### src/rtl/transpose_row_loader.sv
// -----------------------------------------------------------------------------
// transpose_row_loader
//
// Upstream feeder for the transpose FIFO in the systolic matmul datapath.
// Packs a serial valid/ready stream of BITS-wide words into a DEPTH-word
// staging row. It then issues a one-cycle parallel-load strobe to the FIFO and
// drives the FIFO shift enable for exactly DEPTH un-stalled cycles. The next
// row is accepted while the previous one drains.
//
// The first accepted word lands in the highest slot (DEPTH-1), because the
// FIFO emits that index first. A word flagged with in_last closes a short row:
// the remaining lower slots are zeroed and the row is issued as if it were full.
//
// Ports:
//   clk       in   clock, all state updates on posedge
//   rst       in   asynchronous active-high reset
//   in_valid  in   upstream word valid
//   in_data   in   upstream word [BITS-1:0]
//   in_last   in   final word of a short row (sampled on acceptance only)
//   in_ready  out  loader can accept a word
//   stall     in   downstream hold, suppresses shift_en
//   row       out  staging row [DEPTH-1:0] of BITS-wide words -> FIFO parallel in
//   wr_en     out  FIFO parallel-load strobe
//   shift_en  out  FIFO shift enable
//   busy      out  a row is filling or draining
//   done      out  one-cycle pulse after the final shift of a row
// -----------------------------------------------------------------------------
module transpose_row_loader #(
   parameter int DEPTH = 8,
   parameter int BITS  = 64
) (
   input  logic            clk,
   input  logic            rst,
   input  logic            in_valid,
   input  logic [BITS-1:0] in_data,
   input  logic            in_last,
   output logic            in_ready,
   input  logic            stall,
   output logic [BITS-1:0] row [DEPTH-1:0],
   output logic            wr_en,
   output logic            shift_en,
   output logic            busy,
   output logic            done
);

   localparam int             CW      = $clog2(DEPTH + 1);
   localparam logic [CW-1:0]  DEPTH_C = CW'(DEPTH);
   localparam logic [CW-1:0]  LAST_C  = CW'(DEPTH - 1);
   localparam logic [CW-1:0]  ONE_C   = CW'(1);
   localparam logic [CW-1:0]  ZERO_C  = CW'(0);

   logic [CW-1:0]   fill_cnt_r;
   logic [CW-1:0]   drain_cnt_r;
   logic [BITS-1:0] staging_r [DEPTH-1:0];
   logic            done_r;

   logic            in_ready_s;
   logic            accept_s;
   logic            wr_en_s;
   logic            shift_en_s;
   logic [CW-1:0]   slot_s;

   // Handshake, issue and drain decodes, all derived from the registered counters.
   always_comb begin
      in_ready_s = (fill_cnt_r < DEPTH_C);
      accept_s   = in_valid & in_ready_s;
      // wr_en needs an empty drain counter, shift_en a non-empty one, so they
      // are mutually exclusive by construction.
      wr_en_s    = (fill_cnt_r == DEPTH_C) & (drain_cnt_r == ZERO_C);
      shift_en_s = (drain_cnt_r != ZERO_C) & ~stall;
      // Destination slot of the next accepted word; only used while filling.
      if (fill_cnt_r < DEPTH_C) begin
         slot_s = LAST_C - fill_cnt_r;
      end else begin
         slot_s = ZERO_C;
      end
   end

   // Fill counter: counts accepted words, jumps to full on in_last, clears on issue.
   // Acceptance and issue never coincide because in_ready is low while full.
   always_ff @(posedge clk or posedge rst) begin
      if (rst) begin
         fill_cnt_r <= ZERO_C;
      end else if (accept_s) begin
         if (in_last) begin
            fill_cnt_r <= DEPTH_C;
         end else begin
            fill_cnt_r <= fill_cnt_r + ONE_C;
         end
      end else if (wr_en_s) begin
         fill_cnt_r <= ZERO_C;
      end
   end

   // Staging row: write the accepted word into its slot; on a short row also
   // zero every lower slot so the FIFO receives a clean, padded row.
   always_ff @(posedge clk or posedge rst) begin
      if (rst) begin
         for (int i = 0; i < DEPTH; i++) begin
            staging_r[i] <= '0;
         end
      end else if (accept_s) begin
         for (int i = 0; i < DEPTH; i++) begin
            if (i == int'(slot_s)) begin
               staging_r[i] <= in_data;
            end else if (in_last && (i < int'(slot_s))) begin
               staging_r[i] <= '0;
            end
         end
      end
   end

   // Drain counter: loaded with DEPTH on issue, decremented on each shift.
   always_ff @(posedge clk or posedge rst) begin
      if (rst) begin
         drain_cnt_r <= ZERO_C;
      end else if (wr_en_s) begin
         drain_cnt_r <= DEPTH_C;
      end else if (shift_en_s) begin
         drain_cnt_r <= drain_cnt_r - ONE_C;
      end
   end

   // Done pulse: registered in the cycle after the final shift of a row.
   always_ff @(posedge clk or posedge rst) begin
      if (rst) begin
         done_r <= 1'b0;
      end else begin
         done_r <= shift_en_s & (drain_cnt_r == ONE_C);
      end
   end

   assign in_ready = in_ready_s;
   assign wr_en    = wr_en_s;
   assign shift_en = shift_en_s;
   assign busy     = (fill_cnt_r != ZERO_C) | (drain_cnt_r != ZERO_C);
   assign done     = done_r;
   assign row      = staging_r;

endmodule

### config.mk
export PLATFORM = asap7
export DESIGN_NAME = transpose_row_loader
export DESIGN_NICKNAME = d
export VERILOG_FILES = /design/src/rtl/transpose_row_loader.sv
export SDC_FILE = /design/constraint.sdc
export NUM_CORES = 1
export LEC_CHECK = 0
export ABC_AREA = 1
export BUFFER_PORTS_ARGS = -buffer_cell BUFx2_ASAP7_75t_R
export CELL_PAD_IN_SITES_DETAIL_PLACEMENT = 0
export CELL_PAD_IN_SITES_GLOBAL_PLACEMENT = 2
export CORE_MARGIN = 2
export CORE_UTILIZATION = 41
export CORNER = BC
export DETAILED_ROUTE_END_ITERATION = 16
export PLACE_DENSITY_LB_ADDON = 0.1
export SLEW_MARGIN = 10
export SYNTH_ARGS = -nofsm -noshare
export SYNTH_HDL_FRONTEND = slang
export SYNTH_SLANG_ARGS = --single-unit
export TNS_END_PERCENT = 50
### constraint.sdc
# times in ps, capacitances in fF
create_clock -name clk -period 1905 [get_ports clk]
set_input_delay 95.25 -clock clk [delete_from_list [all_inputs] [get_ports clk]]
set_output_delay 95.25 -clock clk [all_outputs]
set_load 1 [all_outputs]
==> results.md, run 1 <==
- Once detail routing completed, the nets flagged for antenna violations numbered 0.
- The synthesized netlist devotes 17.32% of its cell area to compound gates.
- Measured on the finished design, the core utilization comes to 48.63%.
- The count of clock tree sinks is 521.
- The total power draw is 0.6701 mW.
- After technology mapping, the gate count stands at 2,581.
- The hold path startpoint is row[224]$_DFFE_PP0P_.
- The total placed instance area is 443.6 µm².
- The max-slew violation count is 0.
- The worst register-to-register path begins at fill_cnt_r[3]$_DFFE_PP0P_.
- After Yosys synthesis, full adders, half adders and majority gates account for 0% of the synthesized area.
- Counting the fill cells in the layout gives 5,266.
- The static leakage is 270.3 nW.
- The total area inside the core boundary comes to 939.1 µm².
- The worst setup path is captured at a register.
- Summed over all nets, wire length on M3 after detailed routing comes to 5.713 mm.
- The H-tree depth is 1.
- The average cell area after synthesis is 0.1514 µm².
- The total global-route track usage is 11.27%.
- The count of unique library cells instantiated by Yosys is 24.
- The cell area power density is around 1500 nW/µm².
- Registers take slightly below 200 µm².
- The post-CTS setup buffer count is 0.
- The root buffer selected by CTS is BUFx8.
- The synthesis-to-finish area growth is 16.89%.
- The first global-routing pass estimated about 17 mm of wire.
- Measured against its own limit, the worst slew margin works out to about a fifth.
- The critical path data arrival time is slightly above 700 ps.
- Entering global routing, the biggest net connects 129 pins.
- The worst path in the final design needs a cycle of 645.7 ps, including I/O delays and setup.
- Across all layers, the routed design uses 27,680 vias.
- around 590 I/O pins were placed.
- The floorplan die height is 34.87 µm.
- The critical path launch point is fill_cnt_r[3]$_DFFE_PP0P_.
- The number of detailed-routing iterations run before antenna repair is 5.
- TritonCTS created 29 clock buffers.
- The number of antenna repair diodes is 0.
- The worst hold path class is register to register.
- Synthesis inferred ~520 register bits.
- By area the synthesized netlist is led by DFFASRHQNx1, OAI21x1, NAND3x1.
- The cell type with the highest aggregate area in the netlist is DFFASRHQNx1.
- Wires add up to 11.89 mm.
- The count of endpoints failing setup in the final report is 0.
- The fmax is 1549 MHz.
- Across the run, the number of max-cap violations was 0.
- Across all setup checks in the final design, the least slack found is 1259 ps.
- The share of layout cells above drive strength 1 is 19.88%.
- IR analysis of the VDD net gives a maximum drop of 1164 µV.
- The synthesized netlist devotes between 10% and 20% of its cell area to simple gates.
- After synthesis, the largest area contributor takes up between 50% and 60% of total cell area.
- The number of global-route vias before repair is 24,110.
- The wire length on M4 is roughly 1.3 mm.
- The starting density of the core is 41.60%.
- The number of warnings reported in the yosys synthesis log is 1.
- Dividing the detail-routed wire length by the instance count gives ~3.1 µm.
- The mapped cell area is between 300 and 400 µm².
- The number of hold buffers added after CTS was 0.
- During placement, the flow inserted port buffers numbering roughly 590.
- After the last flow step, the layout net total stands at around 3,600.
- The worst setup path is launched from a register.
- The HPWL after detailed placement is 8.587 mm.
- The share of synthesized area occupied by flip-flops and latches is 50.55%.
- The parity-gate share of the synthesized area counting xor and xnor cells is 0%.
- The detailed router finished its first iteration with 561 violations.
- The critical path class is register to register.
- The clock reaches the later pin of the worst-skew pair after 81 ps.
- At the worst endpoint, the required time is just under 2000 ps.
- After routing the design area is 456.7 µm².
- For the final routed database, the setup TNS stands at 0 ps.
- After clock tree synthesis, the repair step resized 0 gates.
- The clock transition at the registers of the reported paths is 15 ps.
- The floorplan has 113 rows.
- TritonCTS built the clock tree.
- The floorplan step defined a die boundary enclosing between 1000 and 1500 µm².
- The final-report hold violation count is 0.
- By area, the combinational part of the netlist is dominated by simple AND/OR/NAND/NOR gates.
- The vias per cell is ~7.3.
- The die span in x is 34.87 µm.
- The run finished with clean final reports.
- The area taken by multi-input logic gates is 143.0 µm².
- Of the available clock period, the critical path in the final layout requires 33.89%.
- The maximum fanout along the worst path is 84.
- The detailed router used layers up to and including M5.
- In the routed design, unresolved DRC markers number 0.
- The clock passes through at most 3 buffers.
- The measured slew at the worst slew-check pin is between 200 and 300 ps.
- Setup repair after global routing left no endpoint under its margin.
- The library cells used most frequently in the layout, excluding fill and tap cells, are INVx1, BUFx2, OAI21x1, DFFASRHQNx1, TIEHIx1.
- For the final database, setup skew stands at 10.82 ps.
- Timing analysis after detailed placement gives a worst setup slack of 1300 ps.
- For this block, wires on M2 add up to 4.377 mm.
- The weighted congestion at the end of routability-driven global placement is 0.5794.
- The total overflow left after global routing is 0.
-- sequential cells by signal, indices dropped and copies added, names as in the netlist --
signal,flops
row,512
drain_cnt_r,4
fill_cnt_r,4
done,1
-- layout make-up --
class                           instances  area share (%)
Timing Repair Buffer                  624           10.37
Sequential cell                       521           43.25
Clock inverter                          6          0.1692
Tap cell                              283           1.807
Clock buffer                           43           2.414
Tie cell                              521           4.990
Multi-Input combinational cell       1213           31.31
Inverter                              593           5.702
-- worst max-delay path, cell delays in order, from the launching register on --
cell and delay [ps]:
DFFASRHQNx1 78, NAND2x2 94, BUFx6f 48, INVx3 84, NAND2x2 34, OAI21x1 72
BUFx3 64, OAI21x1 25
-- metal layers --
metal  track usage, %  vias to the layer above
M4              4.489                      406
M3              22.66                     1837
M6                  0                        0
M7                  0                        -
M2              25.58                    16080
M5              2.466                        0
M1                  -                     9352
-- cell families (layout without fill, tap and decap cells) --
kind of cell / count (synthesis) / in the layout
buffers and inverters: 846 / 1266
AND/OR/NAND/NOR: 615 / 615
AO/OA/AOI/OAI: 598 / 598
flip-flops: 521 / 521
other: 1 / 521
-- through the flow --
stage | hold slack [ps] | cells
floorplan | 36.88 | 3101
global route | 31.54 | 3804
CTS | 28.61 | 3800
detailed placement | 37.99 | 3751
global placement | 37.87 | 3751
finish | 37.93 | 3804
-- cells in the mapped netlist, drive strengths merged --
master / n
NAND3: 256
NOR2: 78
OR2: 1
AO21: 69
BUF: 253
OR4: 130
AOI21: 3
TIEHI: 1
OA21: 4
AND2: 1
DFFASRHQN: 521
AND5: 1
NAND2: 148
INV: 593
OAI21: 522
-- report_power, final --
part	leakage (nW)	internal [mW]	switching, mW
Clock	11.3	0.164	0.150
Sequential	61.8	0.306	0.00163
Combinational	197	0.00859	0.0395
Total	270	0.479	0.191
-- final timing paths --
path	end	slack (ps)	depth (start not counted)
max in group asynchronous	row[362]$_DFFE_PP0P_	1667	4
setup reg to reg	row[386]$_DFFE_PP0P_	1259	7
min in group asynchronous	row[345]$_DFFE_PP0P_	40	2
hold / removal	row[224]$_DFFE_PP0P_	38	1
setup / recovery	row[386]$_DFFE_PP0P_	1259	7
hold reg to reg	row[224]$_DFFE_PP0P_	38	1
No activity file was read; power rests on OpenSTA's default activity.
==> run 2: changes to the inputs <==
--- a/config.mk
+++ b/config.mk
@@ -5,12 +5,12 @@
 export SDC_FILE = /design/constraint.sdc
 export NUM_CORES = 1
 export LEC_CHECK = 0
-export ABC_AREA = 1
+export ABC_AREA = 0
 export BUFFER_PORTS_ARGS = -buffer_cell BUFx2_ASAP7_75t_R
 export CELL_PAD_IN_SITES_DETAIL_PLACEMENT = 0
 export CELL_PAD_IN_SITES_GLOBAL_PLACEMENT = 2
 export CORE_MARGIN = 2
-export CORE_UTILIZATION = 41
+export CORE_UTILIZATION = 37
 export CORNER = BC
 export DETAILED_ROUTE_END_ITERATION = 16
 export PLACE_DENSITY_LB_ADDON = 0.1
==> constraint.sdc (replaced) <==
# times in ps, capacitances in fF
create_clock -name clk -period 670 [get_ports clk]
set_input_delay 33.5 -clock clk [delete_from_list [all_inputs] [get_ports clk]]
set_output_delay 33.5 -clock clk [all_outputs]
set_load 1 [all_outputs]
==> run 2 against run 1 <==
Fmax grew 66%. Via count decreased by 13%. Synthesized cell count down 30%. Worst hold slack worse by 35 ps. Sequential power grew to 5.0 times the previous value.
==> results.md, run 2 <==
- The cell type with the highest aggregate area in the netlist is DFFASRHQNx1.
- The number of CTS-inserted buffers is 29.
- The number of warnings reported in the yosys synthesis log is 1.
- In this run the biggest area consumer among cell types represents about 64% of the synthesized area.
- The number of cells on the worst reg-to-reg path is 5.
- The detailed-route DRC error count is 0.
- The post-synthesis async set-or-reset flop share is between 90% and 100%.
- The static leakage is 166.4 nW.
- The sequential cells in the finished layout cover a total of 197.5 µm².
- After detailed routing, the number of vias per cell comes to ~7.
- In this run the remaining antenna-violating nets after routing total 0.
- Combinational logic is responsible for 37.7% of the overall power.
- The weighted congestion at the end of routability-driven global placement is approximately 0.57.
- The slowest stage of the critical path belongs to the cell OAI21x1.
- The floorplan die height is around 33 µm.
- The share of layout cells above drive strength 1 is 31.92%.
- The floorplan die area is 1075 µm².
- Fill cells in the final layout number between 4,000 and 5,000.
- The share of total power dissipated in the clock network is 23.2%.
- The critical path data arrival time is 446 ps.
- The worst setup path is launched from a register.
- The min-delay analysis places its worst path in the category input pin to register.
- Compared with the post-synthesis result, the final layout area differs by 30.09%.
- The cell count after synthesis came out at 1,795.
- The total placed instance area is 370.1 µm².
- The largest vdd supply drop is roughly 3400 µV.
- The area of all placed cells without fillers is 398.7 µm².
- The launch instance of the worst register-to-register path is fill_cnt_r[0]$_DFFE_PP0P_.
- The sequential share of power is 39.1%.
- The number of buffers on the longest clock path is 3.
- The end point of the worst hold path is row[69]$_DFFE_PP0P_.
- The data required time at the worst endpoint is ~730 ps.
- The number of synthesized register bits is 521.
- The repair_antennas step left the layout with diodes totalling 0.
- The number of buffers inserted for hold repair after clock tree synthesis is 211.
- The starting density of the core is 37.28%.
- The number of resized instances in the post-cts repair step is 0.
- The pre-antenna-repair detailed-routing pass consisted of 4 iterations.
- The destination of the worst register-to-register timing path is row[19]$_DFFE_PP0P_.
- The global-route wire length before repair is about 14 mm.
- The time the final worst path needs with I/O delays and setup is 388.4 ps.
- The tree is rooted in a BUFx8.
- Clock latency on the worst-skew pair, taken at its later pin, is 79 ps.
- The average cell area after synthesis is 0.1708 µm².
- In this run, the number of DRC markers left after iteration 0 of detailed routing was 606.
- The library cells used most frequently in the layout, excluding fill and tap cells, are BUFx2, INVx1, DFFASRHQNx1, TIEHIx1, AO22x1.
- The signal on the critical path passes through NOR2x1 > AND2x2 > OAI21x1 > BUFx3 > AO32x1.
- The normalized max-slew margin is 23.05%.
- The most common cell after layout, fill and taps aside is BUFx2.
- The ratio of final minimum period to clock period is just under 60%.
- The net switching power figure is ~1.4 mW.
- The switching share of power is between 30% and 40%.
- The cell area power density is 9871 nW/µm².
- The cell area that synthesis handed to floorplanning was 306.5 µm².
- The die span in x is 32.78 µm.
- In this run the number of H-tree levels came out at 1.
- The most used flip-flop cell after synthesis is DFFASRHQNx1.
- The measured slew at the worst slew-check pin is ~250 ps.
- The critical path in this run is classified as register to register.
- a little under 600 I/O pins were placed.
- The number of maximum-capacitance violations is 0.
- For this run, the post-layout net count is 3,112.
- Summing over every cut layer, the via total after detailed routing is 24,010.
- The maximum number of pins on one net before global-route repair is 120.
- The worst clock skew is 9.599 ps.
- By instance count, the leading cell after synthesis is INVx1.
- The worst hold path passes through 4 cells.
- The final-report hold violation count is 0.
- In the final layout, the multi-input gates occupy around 75 µm².
- The count of clock tree sinks is 521.
- The HPWL reported at the end of detailed placement is 7.013 mm.
- The slack of the worst reg-to-reg path is between 200 and 300 ps.
- The hold path startpoint is in_data[5].
- In this run, distinct cell masters in the synthesized netlist total 28.
- The count of endpoints failing setup in the final report is 0.
- The clock transition at the registers of the reported paths is 19 ps.
- Counting instances in the post-synthesis netlist gives the leading cell types as INVx1, DFFASRHQNx1, AO22x1.
- The largest incremental delay on the critical path is 101 ps.
- The fmax is 2574 MHz.
- The number of global-route vias before repair is 20,560.
- The internal cell power is 2.574 mW.
- The CTS tree is built.
- The total length of routed wires is 10.35 mm.
- After clock tree synthesis, the setup repair step added 0 buffers.
- The total area inside the core boundary comes to just over 800 µm².
- The final global-route overflow total is 0.
- The max-slew violation count is 0.
- Sequential elements use approximately 64% of the synthesized area.
- After routing, the total negative slack on setup checks comes to 0 ps.
- The flow ran to the end, and the final reports show no timing, DRC or antenna violations.
- Dividing the detail-routed wire length by the instance count gives around 3.1 µm.
- Input and output buffers added on the ports amount to 585.
- The maximum fanout along the worst path is 65.
- Setup repair after global routing left no endpoint under its margin.
- The total global-route track usage is 11.05%.
- The worst setup path is captured at a register.
- The number of flip-flops in the largest register is 512.
- The total number of placement rows is ~110.
- By area the synthesized netlist is led by DFFASRHQNx1, AO22x1, INVx1.
## run 2: routing by layer
layer / track usage (%) / wire length [µm] / vias to the layer above
M7: 0 / 0 / -
M5: 2.327 / 421 / 2
M1: - / - / 7875
M6: 0 / 0 / 0
M2: 25.25 / 3825 / 13860
M3: 21.69 / 4785 / 1871
M4: 5.067 / 1319 / 403
## run 2: worst max path at each step
stage / to / start / cells after the start / slack (ps)
floorplan: done$_DFF_PP0_ / rst / 1 / 137
global placement: row[23]$_DFFE_PP0P_ / fill_cnt_r[0]$_DFFE_PP0P_ / 5 / 303
detailed placement: row[23]$_DFFE_PP0P_ / fill_cnt_r[0]$_DFFE_PP0P_ / 5 / 299
CTS: row[19]$_DFFE_PP0P_ / fill_cnt_r[0]$_DFFE_PP0P_ / 5 / 291
global route: row[19]$_DFFE_PP0P_ / fill_cnt_r[0]$_DFFE_PP0P_ / 5 / 271
finish: row[19]$_DFFE_PP0P_ / fill_cnt_r[0]$_DFFE_PP0P_ / 5 / 282
## run 2: area by class of cell
class	instances	share of cell area, %
timing repair buffer	817	15.18
multi-input combinational	628	18.75
clock buffer	42	2.805
clock inverter	10	0.2925
inverter	525	5.785
tie	521	5.715
sequential	521	49.53
tap	266	1.945
## run 2: critical path: cells and delay by family (launching register included)
| family | cells | cell delay, ps |
|---|---|---|
| buffers and inverters | 1 | 45 |
| AND/OR/NAND/NOR | 2 | 89 |
| flip-flops | 1 | 75 |
| AO/OA/AOI/OAI | 2 | 131 |
## run 2: cell families (layout without fill, tap and decap cells)
group,count (synthesis),count (layout),share of synthesized area (%)
flip-flops,521,521,64.44
AND/OR/NAND/NOR,98,98,3.002
AO/OA/AOI/OAI,530,530,21.39
buffers and inverters,645,1394,11.16
other,1,521,0.01427
## run 2: metrics by stage
stage	worst slack (ps)	total power, mW	util (%)	hold slack [ps]	std cells
floorplan	137.0	2.441	-	35.45	2315
global placement	303.0	2.972	45.01	41.86	3061
detailed placement	298.5	2.980	45.01	42.73	3061
CTS	291.3	3.956	48.38	0.02223	3324
global route	270.7	4.077	48.49	0.2116	3330
finish	281.6	3.936	48.49	2.699	3330
## run 2: power groups by stage
stage	logic, mW	clock network [mW]	registers (mW)
global route	1.57	0.954	1.55
finish	1.48	0.914	1.54
detailed placement	1.42	0	1.56
floorplan	0.894	0	1.55
global placement	1.41	0	1.56
CTS	1.49	0.923	1.54
==> run 3: changes to the inputs <==
==> constraint.sdc (replaced) <==
# times in ps, capacitances in fF
create_clock -name clk -period 370 [get_ports clk]
set_input_delay 18.5 -clock clk [delete_from_list [all_inputs] [get_ports clk]]
set_output_delay 18.5 -clock clk [all_outputs]
set_load 1 [all_outputs]
==> run 3 against run 2 <==
Register-to-register slack got worse by 230 ps. Sequential cell count unchanged. Clock power increased by 79%. Critical path depth increased by 1. First-iteration DRC count decreased by 2.1%. Critical endpoint is now row[242]$_DFFE_PP0P_. Clock-buffer cell count decreased by 1. Global-route usage increased by 0.35 points. Sequential share of layout area decreased by 1.1 points. Final area increased by 2.4%. Fmax increased by 22%. Worst hold slack got worse by 2.4 ps.
==> results.md, run 3 (synthesis gave the netlist of run 2 again) <==
- The flow ran to the end, and the final reports show no timing, DRC or antenna violations.
- The count of nets after finishing is 3,240.
- Entering global routing, the biggest net connects 80 pins.
- The floorplan has 106 rows.
- Across all layers, the routed design uses 24,540 vias.
- The data required time at the worst endpoint is 432 ps.
- The number of flip-flops in the largest register is 512.
- The maximum fanout along the worst path is 44.
- The normalized max-slew margin is 26.98%.
- The most common cell after layout, fill and taps aside is BUFx2.
- Setup repair after global routing left no endpoint under its margin.
- The cell with the largest stage delay on the worst path is DFFASRHQNx1.
- After routing, the total negative slack on setup checks comes to 0 ps.
- The HPWL reported at the end of detailed placement is 7.254 mm.
- Of the available clock period, the critical path in the final layout requires 86.06%.
- Pin placement for this block handled 586 I/O pins.
- The starting density of the core is 37.28%.
- 0 antenna diodes ended up in the layout.
- The fmax is 3141 MHz.
- The static leakage is 173.5 nW.
- The top cell types in the final layout, fill and taps aside, are BUFx2, INVx1, DFFASRHQNx1, TIEHIx1, AO22x1.
- Using the TritonRoute via totals, the vias-per-cell ratio works out to 7.095.
- The weighted congestion at the end of routability-driven global placement is between 0.5 and 0.6.
- The number of cells on the worst reg-to-reg path is 6.
- The number of maximum-capacitance violations is 0.
- The critical path data arrival time is roughly 380 ps.
- The critical path class is register to register.
- The worst clock skew is 6.921 ps.
- The floorplan step defined a core boundary enclosing 822.2 µm².
- The floorplan die area is 1075 µm².
- The final-report hold violation count is 0.
- In this run the tool buffered the top-level ports with 585 buffer cells.
- The CTS tree is built.
- The total global-route track usage is around 11%.
- For this run, the detailed router's first-pass iteration total came to 4.
- The worst hold path class is input pin to asynchronous set/reset pin.
- Walking the worst path, the cells encountered are INVx1 > OR3x1 > AO21x1 > BUFx6f > AO22x1 > BUFx2.
- Setup violations remaining at the end of the flow were counted as 0.
- The count of clock tree sinks is about 520.
- After clock tree synthesis, the clock-pin slew on the worst setup and hold paths is ~15 ps.
- The number of CTS-inserted buffers is 28.
- For the pin with the worst max-slew slack, the measured transition is 233.7 ps.
- The endpoint class of the critical path is a register.
- The largest incremental delay on the critical path is ~70 ps.
- The number of global-route vias before repair is 21,320.
- The average wire length per cell after detail routing is 3.073 µm.
- The worst hold-check slack is 0.2768 ps.
- For this run the aggregate overflow at the end of global routing stands at 0.
- The synthesis-to-finish area growth is 33.17%.
- In this run, the number of DRC markers left after iteration 0 of detailed routing was 593.
- The first global-routing pass estimated 14.87 mm of wire.
- The total length of routed wires is around 11 mm.
- Counting I/O delays and the setup requirement, the final critical path takes roughly 320 ps.
- The floorplan die height is 32.78 µm.
- The clock reaches the later pin of the worst-skew pair after around 74 ps.
- Total power for the finished layout comes to 7.179 mW.
- The slack of the worst reg-to-reg path is 52 ps.
- The max-slew violation count is 0.
- The detailed-route DRC error count is 0.
- The share of layout cells above drive strength 1 is ~35%.
- The longest clock path from root to sink contains 3 buffers.
- The worst setup path is launched from a register.
- The residual antenna-violating net count after detailed routing is 0.
- The H-tree depth is 1.
- VDD sags by at most roughly 5500 µV.
- CTS placed an instance of BUFx8 at the clock tree root.
- The cell area power density is 17,590 nW/µm².
- The die span in x is 32.78 µm.
-- run 3: final timing paths --
check | start | endpoint
max | fill_cnt_r[1]$_DFFE_PP0P_ | row[242]$_DFFE_PP0P_
min | rst | row[214]$_DFFE_PP0P_
max reg2reg | fill_cnt_r[1]$_DFFE_PP0P_ | row[242]$_DFFE_PP0P_
min reg2reg | drain_cnt_r[3]$_DFFE_PP0P_ | drain_cnt_r[3]$_DFFE_PP0P_
max in group asynchronous | rst | row[389]$_DFFE_PP0P_
min in group clk | in_data[32] | row[416]$_DFFE_PP0P_
-- run 3: cell type report --
| class | count | area, µm² |
|---|---|---|
| tie | 521 | 22.79 |
| fill | 4400 | 414.0 |
| sequential | 521 | 197.5 |
| multi-input combinational | 628 | 74.75 |
| inverter | 525 | 23.14 |
| clock buffer | 41 | 11.23 |
| clock inverter | 10 | 0.8311 |
| tap | 266 | 7.757 |
| timing repair buffer | 946 | 70.16 |
-- run 3: critical path, delay by kind of cell, from the launching register on --
family	cells	cell delay, ps
AO/OA/AOI/OAI	2	90
buffers and inverters	3	74
flip-flops	1	70
AND/OR/NAND/NOR	1	17
-- run 3: metrics by stage --
stage	setup slack, ps	util, %	std cells	cell area, µm²
CTS	70.59	49.64	3458	408.2
floorplan	21.97	-	2315	329.3
global route	45.41	49.64	3458	408.2
finish	51.59	49.64	3458	408.2
global placement	84.62	45.24	3077	371.9
detailed placement	83.29	45.24	3077	371.9
-- run 3: timing repair --
item / CTS / global route
hold buffers: 330 / 0
hold endpoints to repair: 615 / 0
setup buffers: 0 / 0
-- run 3: per-layer routing --
layer | up-vias | GRT usage (%) | wire length [µm]
M1 | 8131 | - | -
M2 | 14130 | 25.42 | 3760
M3 | 1870 | 22.16 | 4881
M4 | 398 | 5.366 | 1418
M5 | 2 | 3.267 | 563
M6 | 0 | 0 | 2
M7 | - | 0 | 0
-- run 3: report_power, final --
group	internal, mW	leakage [nW]	switching (mW)	total [mW]
clock network	0.876	11.8	0.767	1.64
registers	2.50	54.0	0.282	2.79
logic	1.32	108	1.43	2.75
